$ cat config.mk
export PLATFORM = ihp-sg13g2
export DESIGN_NAME = uart_rx_fifo
export DESIGN_NICKNAME = d
export VERILOG_FILES = /design/src/rtl/uart_rx_fifo.sv
export SDC_FILE = /design/constraint.sdc
export NUM_CORES = 1
export LEC_CHECK = 0
export ABC_AREA = 1
export BUFFER_PORTS_ARGS = -buffer_cell sg13g2_buf_2
export CORE_ASPECT_RATIO = 0.6
export CORE_UTILIZATION = 40
export CTS_CLUSTER_DIAMETER = 150
export DETAILED_ROUTE_END_ITERATION = 6
export GPL_TIMING_DRIVEN = 0
export PLACE_DENSITY = 0.56
export SYNTH_ARGS = -nofsm -noshare
export SYNTH_HDL_FRONTEND = slang
export SYNTH_SLANG_ARGS = --single-unit
$ cat constraint.sdc
create_clock -name clk_i -period 2.6 [get_ports clk_i]
set_input_delay 0.26 -clock clk_i [delete_from_list [all_inputs] [get_ports clk_i]]
set_output_delay 0.26 -clock clk_i [all_outputs]
set_load 0.01 [all_outputs]
$ cat src/rtl/uart_rx_fifo.sv
`default_nettype none
// ============================================================================
//  Module   : uart_rx_fifo
//  Brief    : Receive-side byte FIFO downstream of uart_rx. Captures each
//             decoded byte on its valid strobe and presents it through a
//             first-word-fall-through valid/ready read port. It also reports
//             the fill level, a threshold flag and a sticky overrun flag.
//             The optional idle-timeout flag is enabled by defining
//             UART_RX_FIFO_TIMEOUT_EN.
//  Revision : 1.0 - initial release
// ============================================================================
module uart_rx_fifo #(
    parameter int DEPTH         = 16,
    parameter int WIDTH         = 8,
    parameter int THRESHOLD     = 8,
    parameter int TIMEOUT_TICKS = 40
) (
    input  logic                       clk_i,
    input  logic                       rst_i,
    input  logic                       wr_valid_i,
    input  logic [WIDTH-1:0]           wr_data_i,
    output logic                       rd_valid_o,
    output logic [WIDTH-1:0]           rd_data_o,
    input  logic                       rd_ready_i,
    input  logic                       flush_i,
    input  logic                       overrun_clr_i,
    input  logic                       tick_i,
    output logic [$clog2(DEPTH+1)-1:0] count_o,
    output logic                       empty_o,
    output logic                       full_o,
    output logic                       level_o,
    output logic                       overrun_o,
    output logic                       timeout_o
);

    localparam int c_AW = $clog2(DEPTH);
    localparam int c_CW = $clog2(DEPTH + 1);

    localparam logic [c_AW-1:0] c_PTR_ONE   = {{(c_AW-1){1'b0}}, 1'b1};
    localparam logic [c_CW-1:0] c_CNT_ONE   = {{(c_CW-1){1'b0}}, 1'b1};
    localparam logic [c_CW-1:0] c_CNT_DEPTH = c_CW'(DEPTH);
    localparam logic [c_CW-1:0] c_CNT_THR   = c_CW'(THRESHOLD);

    logic [WIDTH-1:0] r_mem [DEPTH];
    logic [c_AW-1:0]  r_wr_ptr;
    logic [c_AW-1:0]  r_rd_ptr;
    logic [c_CW-1:0]  r_count;
    logic [c_CW-1:0]  w_count_nxt;
    logic             r_overrun;
    logic             w_empty;
    logic             w_full;
    logic             w_pop;
    logic             w_push;

    // Flags decode straight from the registered count, so a write strobe
    // never reaches rd_valid_o combinationally.
    assign w_empty = (r_count == '0);
    assign w_full  = (r_count == c_CNT_DEPTH);

    // A pop frees a slot in the same cycle, so a full FIFO may still accept
    // a byte when the consumer reads. Flush suppresses both operations.
    assign w_pop  = !w_empty && rd_ready_i && !flush_i;
    assign w_push = wr_valid_i && (!w_full || w_pop) && !flush_i;

    // Next fill level from the push/pop combination
    always_comb begin
        w_count_nxt = r_count;
        case ({w_push, w_pop})
            2'b10:   w_count_nxt = r_count + c_CNT_ONE;
            2'b01:   w_count_nxt = r_count - c_CNT_ONE;
            default: w_count_nxt = r_count;
        endcase
    end

    // Storage array; cleared on reset so the head reads zero before any write
    always_ff @(posedge clk_i or negedge rst_i) begin
        if (!rst_i) begin
            for (int i = 0; i < DEPTH; i++) begin
                r_mem[i] <= '0;
            end
        end else if (w_push) begin
            r_mem[r_wr_ptr] <= wr_data_i;
        end
    end

    // Pointers wrap naturally at DEPTH; count tracks occupancy separately
    always_ff @(posedge clk_i or negedge rst_i) begin
        if (!rst_i) begin
            r_wr_ptr <= '0;
            r_rd_ptr <= '0;
            r_count  <= '0;
        end else if (flush_i) begin
            r_wr_ptr <= '0;
            r_rd_ptr <= '0;
            r_count  <= '0;
        end else begin
            if (w_push) begin
                r_wr_ptr <= r_wr_ptr + c_PTR_ONE;
            end
            if (w_pop) begin
                r_rd_ptr <= r_rd_ptr + c_PTR_ONE;
            end
            r_count <= w_count_nxt;
        end
    end

    // Sticky overrun: a dropped byte outranks a same-cycle clear
    always_ff @(posedge clk_i or negedge rst_i) begin
        if (!rst_i) begin
            r_overrun <= 1'b0;
        end else if (flush_i) begin
            r_overrun <= 1'b0;
        end else if (wr_valid_i && w_full && !w_pop) begin
            r_overrun <= 1'b1;
        end else if (overrun_clr_i) begin
            r_overrun <= 1'b0;
        end
    end

`ifdef UART_RX_FIFO_TIMEOUT_EN
    localparam int              c_TW      = $clog2(TIMEOUT_TICKS + 1);
    localparam logic [c_TW-1:0] c_TO_MAX  = c_TW'(TIMEOUT_TICKS);
    localparam logic [c_TW-1:0] c_TO_ONE  = {{(c_TW-1){1'b0}}, 1'b1};

    logic [c_TW-1:0] r_idle_cnt;

    // Idle bit-time counter: restarts on any FIFO activity or while empty,
    // saturates once the timeout point is reached
    always_ff @(posedge clk_i or negedge rst_i) begin
        if (!rst_i) begin
            r_idle_cnt <= '0;
        end else if (flush_i || w_push || w_pop || w_empty) begin
            r_idle_cnt <= '0;
        end else if (tick_i && (r_idle_cnt != c_TO_MAX)) begin
            r_idle_cnt <= r_idle_cnt + c_TO_ONE;
        end
    end

    assign timeout_o = (r_idle_cnt == c_TO_MAX) && !w_empty;
`else
    logic w_unused_tick;

    assign w_unused_tick = tick_i;
    assign timeout_o     = 1'b0;
`endif

    assign rd_data_o  = r_mem[r_rd_ptr];
    assign rd_valid_o = !w_empty;
    assign count_o    = r_count;
    assign empty_o    = w_empty;
    assign full_o     = w_full;
    assign level_o    = (r_count >= c_CNT_THR);
    assign overrun_o  = r_overrun;

endmodule
`default_nettype wire

==> summary.txt, run 1 <==
Outcome
  • Outcome: finished with violations
  • Failing checks: fanout limit

STA
  • Endpoints failing setup: 0
  • Final min period: 2.41 ns
  • Final slew viol count: 0
  • Hold_ws: 0.0532 ns
  • Slew HR: 0.824
  • Worst-Margin Slew: 0.442 ns
  • Crit share post-route: 0.927
  • Unrepaired setup endpoints after global routing: false
  • Pins over their fanout limit: 1
  • Max Clock Skew: 0.00708 ns
  • Highest Clock Rate: 0.415 GHz
  • Setup TNS: 0 ns
  • Final Hold Viols: 0

Detailed routing
  • Number of remaining DRC errors: 0
  • Wire length per cell: 35.0 µm
  • Metal2 WL: 13400 µm
  • First-pass DRT Iterations: 4
  • Metal3 Routed Length: 18100 µm
  • 1st-iter DRT viols: 405
  • Metal4 wire length: 1240 µm
  • DRT Wirelength: 32800 µm
  • Uppermost layer routed: Metal5
  • Routed Antenna Nets: 0
  • Vias: 6200
  • Vias per cell: 6.62

Clock tree
  • Max Root-Sink Buffers: 3
  • TritonCTS Buffers: 49
  • TritonCTS clock tree: built
  • Htree depth: 5
  • Sink Count: 142
  • Worst-path clk slew: 0.03 ns
  • Root Driver: buf_8
  • Cts hold-fix bufs: 0
  • Clock insertion delay at the later pin of the skew report: 0.37 ns

Worst setup path
  • Critical Path Most Common Cell: nor2_1
  • Crit Path Category: flip-flop to output pin
  • Worst path cell trace: buf_1, inv_1, nor2_1, inv_1, buf_2, buf_1, buf_4, nor2_1, nor4_1, nor3_1, nor2_1, buf_2
  • WP buf/inv: 7
  • CP max stage cell: nor4_1
  • RR Endpoint: r_mem[111]
  • Cell family with most CP delay: buffers and inverters
  • Reg2reg path depth: 13
  • Crit path max fanout: 8
  • Worst path max stage delay: 0.25 ns
  • Crit path launch type: flip-flop
  • R2r setup slk: 0.44 ns
  • Worst path arrival time: 2.15 ns
  • Worst EP required: 2.34 ns
  • CP endpoint kind: output pin
  • FF-to-FF Start: count_o[0]

Synthesis
  • Syn Inst Count: 778
  • Post-Syn Area: 12200 µm²
  • Syn nets: 793
  • Post-synthesis register bit count: 142
  • Syn. warnings: 1
  • Sequential element share of the synthesized area: 0.568
  • Synth cell types: 25
  • Synthesized area per cell: 15.7 µm²

Floorplan
  • Height of the die: 171 µm
  • Boundary Pins: 34
  • Starting density of the core: 0.410
  • Die area: 44500 µm²
  • Tap cells: 0
  • Core area: 29800 µm²
  • Placement Rows: 35
  • Die width: 261 µm

Power
  • Sw frac: 0.248
  • Sequential share of power: 0.467
  • P_int: 5.81 mW
  • Clock power share: 0.347
  • Leak Pwr: 1040 nW
  • Worst VDD drop: 6700 µV
  • Power density cells: 527 nW/µm²
  • Combinational fraction of design power: 0.186
  • Net switching power: 1.91 mW

Global routing
  • GRT Resource Usage Total: 0.0994
  • Global-route wire length before repair: 48800 µm
  • Vias in the first global route: 6442
  • Initial antenna violation count: 0
  • Largest net degree at the start of global routing: 17
  • Overflow after GRT: 0

Cells and area
  • Synthesis-to-layout area growth: 19.7%
  • Nets: 939
  • Most common cell after layout, fill and taps aside: o21ai_1
  • Share of cells above drive strength 1: 0.151
  • Post-layout instance area: 14700 µm²
  • Most frequent cells in the layout: 174 x o21ai_1, 149 x nand2_1, 142 x dfrbpq_1
  • Antenna Cells: 0
  • Filler instances: 1727
  • Final cell count without fillers: 936
  • Final core occ: 0.491

Place
  • IO buf count: 31
  • Final RePlAce weighted congestion: 0.483
  • Placed insts: 873
  • DPL Wire Length: 25200 µm
  • Post-place instance area: 13000 µm²

Job
  • Max cap viols: 0

Min path
  • Hold_sp: flush_i
  • Hold Crit Endpoint: overrun_o
  • HP Class: input port to flip-flop
  • Worst hold path depth: 2
[power by group through the flow]
| stage | registers (mW) | clock network (mW) | logic [mW] |
|---|---|---|---|
| after CTS | 3.60 | 2.67 | 1.40 |
| after global placement | 3.63 | 0 | 1.30 |
| after detailed placement | 3.63 | 0 | 1.38 |
| after floorplan | 3.59 | 0 | 0.796 |
| after global routing | 3.63 | 2.78 | 1.59 |
| final | 3.61 | 2.68 | 1.44 |
[metal layers]
layer | up-vias | GRT usage
Metal1 | 3002 | -
Metal2 | 2970 | 0.201
Metal3 | 222 | 0.195
Metal4 | 6 | 0.000901
Metal5 | - | 0
[kinds of logic (layout without fill, tap and decap cells)]
| kind of cell | Yosys count | in the layout | share of synthesized area |
|---|---|---|---|
| and+or+nand+nor | 347 | 347 | 0.229 |
| AOI/OAI and AO/OA | 194 | 194 | 0.144 |
| DFF | 142 | 142 | 0.568 |
| buffers and inverters | 93 | 251 | 0.0573 |
| other | 1 | 1 | 0.000593 |
| xor gates and xnor gates | 1 | 1 | 0.00119 |
[per-stage QoR]
stage	power (mW)	setup WS, ns
after global placement	4.93	0.238
after floorplan	4.39	1.16
after detailed placement	5.01	0.174
after CTS	7.67	0.0123
after global routing	8.00	0.00543
final	7.72	0.190
[cell type report]
| class | count | area (µm²) | share of cell area |
|---|---|---|---|
| multi-input combinational | 542 | 4640 | 0.316 |
| sequential | 142 | 6960 | 0.474 |
| timing repair buffer | 95 | 777 | 0.0530 |
| tie | 1 | 7.26 | 0.000495 |
| clock inverter | 14 | 76.2 | 0.00520 |
| buffer | 47 | 443 | 0.0302 |
| clock buffer | 49 | 1500 | 0.103 |
| inverter | 46 | 261 | 0.0178 |
[cells in the mapped netlist (all sizes together)]
cell | instances | area, µm²
tielo | 1 | 7.26
inv | 46 | 259
a22oi | 2 | 21.7
xnor2 | 1 | 14.5
o21ai | 174 | 1580
a221oi | 1 | 14.5
and3 | 2 | 25.4
nor2 | 109 | 809
nand4 | 1 | 10.9
nor3 | 18 | 178
nand2b | 7 | 63.5
nor2b | 4 | 36.3
nand2 | 168 | 1290
nand3 | 14 | 127
dfrbpq | 142 | 6960
a21oi | 17 | 154
buf | 47 | 443
nor4 | 24 | 261
[flip-flops by register name, indices dropped and copies added (netlist names)]
register	flops
count_o	5
overrun_o	1
r_wr_ptr	4
r_mem	128
r_rd_ptr	4
[worst max path at each step]
| stage | cells after the start | to | slack [ns] | from |
|---|---|---|---|---|
| floorplan | 12 | r_mem[71] | 1.16 | count_o[2] |
| global placement | 10 | rd_data_o[7] | 0.24 | r_rd_ptr[0] |
| detailed placement | 11 | rd_data_o[4] | 0.17 | r_rd_ptr[0] |
| CTS | 11 | rd_data_o[4] | 0.01 | r_rd_ptr[0] |
| global route | 12 | rd_data_o[0] | 0.005 | r_rd_ptr[1] |
| finish | 12 | rd_data_o[1] | 0.19 | r_rd_ptr[1] |
[what timing repair did]
action / in CTS / in global routing
setup endpoints to repair: 6 / 7
setup buffers: 0 / 0
pin swaps: 0 / 2
gates resized for setup: 7 / 11
(Power assumes the default switching activity.)
==> inputs of run 2 (changes only) <==
--- a/config.mk
+++ b/config.mk
@@ -5,7 +5,6 @@
 export SDC_FILE = /design/constraint.sdc
 export NUM_CORES = 1
 export LEC_CHECK = 0
-export ABC_AREA = 1
 export BUFFER_PORTS_ARGS = -buffer_cell sg13g2_buf_2
 export CORE_ASPECT_RATIO = 0.6
 export CORE_UTILIZATION = 40
@@ -13,6 +12,7 @@
 export DETAILED_ROUTE_END_ITERATION = 6
 export GPL_TIMING_DRIVEN = 0
 export PLACE_DENSITY = 0.56
+export RECOVER_POWER = 25
 export SYNTH_ARGS = -nofsm -noshare
 export SYNTH_HDL_FRONTEND = slang
 export SYNTH_SLANG_ARGS = --single-unit
==> run 2 against run 1 <==
The run still ends with fanout limit unresolved. Design area about the same. Cell count down 36%. Worst hold slack better by 0.062 ns. Area after synthesis up 2.4%. Worst setup slack better by 0.043 ns. Fmax up 1.8%. Sequential power down 9.1%. Clock skew up 0.0012 ns. Non-clock buffer count down 17. Largest power group unchanged.
==> summary.txt, run 2 <==
Floorplan
  • Die area: 45400 µm²
  • Starting density of the core: 0.416
  • Die width: 264 µm
  • Height of the die: 172 µm
  • Tap cells: 0
  • Boundary Pins: 34
  • Core area: 30200 µm²
  • Placement Rows: 35

Cells and area
  • Synthesis-to-layout area growth: 17.0%
  • Top reg by flops: r_mem
  • Filler instances: 1598
  • Most common cell after layout, fill and taps aside: dfrbpq_1
  • Nets: 603
  • Antenna Cells: 0
  • Most frequent cells in the layout: 142 x dfrbpq_1, 132 x mux2_1, 74 x buf_1
  • Share of cells above drive strength 1: 0.178
  • Final cell count without fillers: 600
  • Largest register FFs: 128
  • Final core occ: 0.486

STA
  • Final min period: 2.37 ns
  • Endpoints failing setup: 0
  • Hold_ws: 0.115 ns
  • Slew HR: 0.796
  • Final Hold Viols: 0
  • Crit share post-route: 0.911
  • Unrepaired setup endpoints after global routing: false
  • Pins over their fanout limit: 1
  • Highest Clock Rate: 0.422 GHz
  • Setup TNS: 0 ns
  • Final slew viol count: 0
  • Worst-Margin Slew: 0.511 ns
  • Max Clock Skew: 0.00831 ns

Detailed routing
  • Vias: 4086
  • Vias per cell: 6.81
  • Routed Antenna Nets: 0
  • Number of remaining DRC errors: 0
  • Wire length per cell: 41.3 µm
  • DRT Wirelength: 24800 µm
  • 1st-iter DRT viols: 218
  • First-pass DRT Iterations: 4

Min path
  • HP Class: input port to flip-flop

Synthesis
  • Syn nets: 481
  • Synth Flop Type: dfrbpq_1
  • Syn. warnings: 1
  • Post-synthesis register bit count: 142
  • Post-Syn Area: 12500 µm²
  • Top-area cell type share of the netlist area: 0.555
  • Most frequent cell after synthesis: dfrbpq_1
  • Syn Inst Count: 466
  • Synth area leader: dfrbpq_1
  • Sequential element share of the synthesized area: 0.555
  • Dominant cells by area after synthesis: dfrbpq_1 55%, mux2_1 19%, mux4_1 12%
  • Synthesized area per cell: 26.9 µm²
  • Post-synth top cells: 142 x dfrbpq_1, 132 x mux2_1, 40 x mux4_1
  • Synth cell types: 33

Place
  • DPL Wire Length: 17500 µm
  • Placed insts: 537
  • IO buf count: 20
  • Final RePlAce weighted congestion: 0.451

Clock tree
  • Htree depth: 5
  • Clock insertion delay at the later pin of the skew report: 0.37 ns
  • TritonCTS Buffers: 49
  • Max Root-Sink Buffers: 3
  • TritonCTS clock tree: built
  • Cts hold-fix bufs: 0
  • Worst-path clk slew: 0.03 ns
  • Sink Count: 142
  • Root Driver: buf_8

Power
  • Leak Pwr: 1090 nW
  • Worst VDD drop: 4520 µV
  • Power density cells: 459 nW/µm²

Global routing
  • Initial antenna violation count: 0
  • Largest net degree at the start of global routing: 17
  • Vias in the first global route: 4584
  • Global-route wire length before repair: 36800 µm
  • Overflow after GRT: 0
  • GRT Resource Usage Total: 0.0746

Worst setup path
  • Crit path max fanout: 8
  • Crit path launch type: flip-flop
  • Worst EP required: 2.34 ns
  • Worst path arrival time: 2.11 ns
  • CP endpoint kind: output pin
  • Crit Path Category: flip-flop to output pin

Job
  • Max cap viols: 0

Outcome
  • Failing checks: fanout limit
  • Outcome: finished with violations
## run 2: cell count changes after synthesis, sizes merged, moves of 4 or more
cell	before	now
nor4	24	4
xor2	0	4
mux2	0	133
buf	47	54
o21ai	174	4
mux4	0	40
nand3	14	6
nor2	109	24
nand2	168	15
inv	46	6
nor3	18	3
a21oi	17	3
## run 2: repair_timing
item,4_1_cts,5_1_grt
setup buffers,0,0
setup endpoints to repair,4,0
gates resized for setup,2,0
## run 2: cells by family after synthesis
| kind of cell | share of synthesized area |
|---|---|
| multiplexers | 0.314 |
| flip-flops | 0.555 |
| AO/OA/AOI/OAI | 0.00709 |
| XOR/XNOR | 0.00926 |
| other | 0.000579 |
| AND/OR/NAND/NOR | 0.0527 |
| buffers and inverters | 0.0615 |
## run 2: per-layer routing
layer   routed length, µm  track usage  vias to the layer above
Metal2              11600        0.165                     1961
Metal1                  -            -                     2087
Metal4                331            0                        0
Metal3              12800        0.136                       38
Metal5                  0            0                        -
## run 2: where the power goes
group	internal [mW]	switching [mW]
clock network	1.84	0.833
logic	0.477	0.302
registers	3.21	0.0665
## run 2: path summary, 6_finish.rpt
check	from	end	slack, ns	cells after the start
min in group asynchronous	rst_i	r_mem[97]	0.47	3
worst min-delay path	overrun_clr_i	overrun_o	0.12	4
worst max-delay path	r_rd_ptr[0]	rd_data_o[0]	0.23	7
max in group asynchronous	rst_i	r_mem[19]	1.53	5
worst max register to register	count_o[0]	r_mem[64]	0.81	10
worst min register to register	r_mem[15]	r_mem[15]	0.32	1
## run 2: final cells by class
| class | instances | area, µm² | area share |
|---|---|---|---|
| Inverter | 6 | 32.7 | 0.00223 |
| Sequential cell | 142 | 6960 | 0.474 |
| Timing Repair Buffer | 71 | 555 | 0.0378 |
| Clock inverter | 14 | 76.2 | 0.00519 |
| Clock buffer | 49 | 1500 | 0.102 |
| Tie cell | 1 | 7.26 | 0.000495 |
| Buffer | 54 | 738 | 0.0503 |
| Multi-Input combinational cell | 263 | 4800 | 0.327 |
## run 2: worst max-delay path: stages (launching register included)
cell      delay, ns
dfrbpq_1       0.17
buf_2          0.09
buf_1          0.33
buf_2          0.24
buf_2          0.29
mux4_1         0.32
mux4_1         0.21
buf_2          0.10
## run 2: stage by stage
stage / power, mW / instance area (µm²) / setup slack (ns)
floorplan: 3.85 / 12500 / 1.29
global placement: 4.06 / 12700 / 0.306
detailed placement: 4.09 / 13100 / 0.381
CTS: 6.74 / 14700 / 0.197
global route: 6.92 / 14700 / 0.111
finish: 6.73 / 14700 / 0.233
==> inputs of run 3 (changes only) <==
--- a/config.mk
+++ b/config.mk
@@ -9,10 +9,12 @@
 export CORE_ASPECT_RATIO = 0.6
 export CORE_UTILIZATION = 40
 export CTS_CLUSTER_DIAMETER = 150
+export CTS_CLUSTER_SIZE = 6
 export DETAILED_ROUTE_END_ITERATION = 6
 export GPL_TIMING_DRIVEN = 0
 export PLACE_DENSITY = 0.56
 export RECOVER_POWER = 25
+export REMOVE_ABC_BUFFERS = 1
 export SYNTH_ARGS = -nofsm -noshare
 export SYNTH_HDL_FRONTEND = slang
 export SYNTH_SLANG_ARGS = --single-unit
==> run 3 against run 2 <==
The flow still finishes with violations (fanout limit). Total power down 1.2%. Sequential cell count unchanged. Non-clock buffer count down 28. Worst hold slack better by 0.0014 ns. Critical path type unchanged. Largest cell class unchanged.
==> summary.txt, run 3 (synthesis gave the netlist of run 2 again) <==
Outcome
  • Outcome: finished with violations
  • Failing checks: fanout limit

Place
  • Placed insts: 509
  • Final RePlAce weighted congestion: 0.444
  • DPL Wire Length: 16600 µm
  • IO buf count: 31

STA
  • Highest Clock Rate: 0.434 GHz
  • Worst-Margin Slew: 0.721 ns
  • Max Clock Skew: 0.00713 ns
  • Unrepaired setup endpoints after global routing: false
  • Slew HR: 0.713
  • Hold_ws: 0.117 ns
  • Final Hold Viols: 0
  • Final slew viol count: 0
  • Crit share post-route: 0.885
  • Setup TNS: 0 ns
  • Endpoints failing setup: 0
  • Final min period: 2.30 ns
  • Pins over their fanout limit: 1

Detailed routing
  • 1st-iter DRT viols: 159
  • Vias: 4003
  • First-pass DRT Iterations: 4
  • Routed Antenna Nets: 0
  • Uppermost layer routed: Metal4
  • Wire length per cell: 41.4 µm
  • Metal2 WL: 11500 µm
  • Vias per cell: 7.00
  • DRT Wirelength: 23700 µm
  • Metal4 wire length: 133 µm
  • Metal3 Routed Length: 12000 µm
  • Number of remaining DRC errors: 0

Global routing
  • Global-route wire length before repair: 35400 µm
  • Largest net degree at the start of global routing: 17
  • Vias in the first global route: 4537
  • Overflow after GRT: 0
  • Initial antenna violation count: 0
  • GRT Resource Usage Total: 0.0716

Clock tree
  • Sink Count: 142
  • TritonCTS clock tree: built
  • TritonCTS Buffers: 49
  • Worst-path clk slew: 0.03 ns
  • Htree depth: 5
  • Max Root-Sink Buffers: 3
  • Cts hold-fix bufs: 0
  • Clock insertion delay at the later pin of the skew report: 0.36 ns
  • Root Driver: buf_8

Power
  • Leak Pwr: 1110 nW
  • Worst VDD drop: 5560 µV
  • Power density cells: 471 nW/µm²

Cells and area
  • Top reg by flops: r_mem
  • Final cell count without fillers: 572
  • Antenna Cells: 0
  • Most frequent cells in the layout: 142 x dfrbpq_1, 132 x mux2_1, 65 x buf_1
  • Synthesis-to-layout area growth: 12.8%
  • Nets: 575
  • Most common cell after layout, fill and taps aside: dfrbpq_1
  • Share of cells above drive strength 1: 0.154
  • Largest register FFs: 128

Job
  • Max cap viols: 0

Floorplan
  • Die width: 264 µm
  • Die area: 45400 µm²
  • Placement Rows: 35
  • Tap cells: 0
  • Core area: 30200 µm²
  • Height of the die: 172 µm
  • Boundary Pins: 34
  • Starting density of the core: 0.416

Worst setup path
  • FF-to-FF Start: count_o[0]
  • Crit path launch type: flip-flop
  • Worst path arrival time: 2.04 ns
  • RR Endpoint: r_mem[34]
  • Worst path max stage delay: 0.41 ns
  • R2r setup slk: 0.70 ns
  • Crit path max fanout: 8
  • Reg2reg path depth: 6
  • CP endpoint kind: output pin
  • CP max stage cell: buf_1
  • Crit Path Category: flip-flop to output pin
  • Worst EP required: 2.34 ns
  • Worst path cell trace: buf_1, buf_1, buf_1, mux4_1, mux4_1, buf_2
  • Critical Path Most Common Cell: buf_1

Min path
  • Worst hold path depth: 2
  • Hold Crit Endpoint: r_mem[37]
  • HP Class: input port to flip-flop
  • Hold_sp: wr_data_i[5]
## run 3: changes by cell type in the layout (fill, tap and decap cells not counted), sizes merged
cell / change
buf: -28
## run 3: final cells by class
cell class	instances	area [µm²]
timing repair buffer	97	762
tie	1	7.26
fill	1618	16000
inverter	6	32.7
clock inverter	14	76.2
clock buffer	49	1500
multi-input combinational	263	4800
sequential	142	6960
## run 3: per-layer routing
layer | GRT usage | vias to the layer above
Metal1 | - | 2033
Metal2 | 0.158 | 1941
Metal3 | 0.131 | 29
Metal4 | 0 | 0
Metal5 | 0 | -
## run 3: timing repair
item | CTS | global route
endpoints found under the setup margin | 0 | 1
gates resized for setup | 0 | 1
setup buffers | 0 | 0
## run 3: through the flow
step                cell area [µm²]  power (mW)  utilization  setup slack, ns
floorplan                     11800        3.82            -            0.670
global placement              12100        4.06        0.401           0.0659
detailed placement            12600        4.05        0.416            0.484
CTS                           14100        6.68        0.469           0.0808
global route                  14100        6.85        0.469            0.146
finish                        14100        6.65        0.469            0.298
## run 3: worst max path at each step
stage                     start           end  slack, ns  cells past startpoint
finish              r_rd_ptr[0]  rd_data_o[0]       0.30                      6
floorplan           r_rd_ptr[0]  rd_data_o[0]       0.67                      2
detailed placement  r_rd_ptr[0]  rd_data_o[5]       0.48                      6
global placement    r_rd_ptr[0]  rd_data_o[7]       0.07                      3
global route        r_rd_ptr[0]  rd_data_o[0]       0.15                      6
CTS                 r_rd_ptr[0]  rd_data_o[5]       0.08                      6
## run 3: power breakdown
| group | total, mW | switching [mW] | internal, mW |
|---|---|---|---|
| clock | 2.64 | 0.805 | 1.84 |
| sequential | 3.28 | 0.0655 | 3.21 |
| combinational | 0.732 | 0.292 | 0.440 |
## run 3: worst max-delay path: cells and delay by family (launching register included)
family                 cells  cell delay, ns
buffers and inverters      4            0.95
muxes                      2            0.55
DFF                        1            0.17
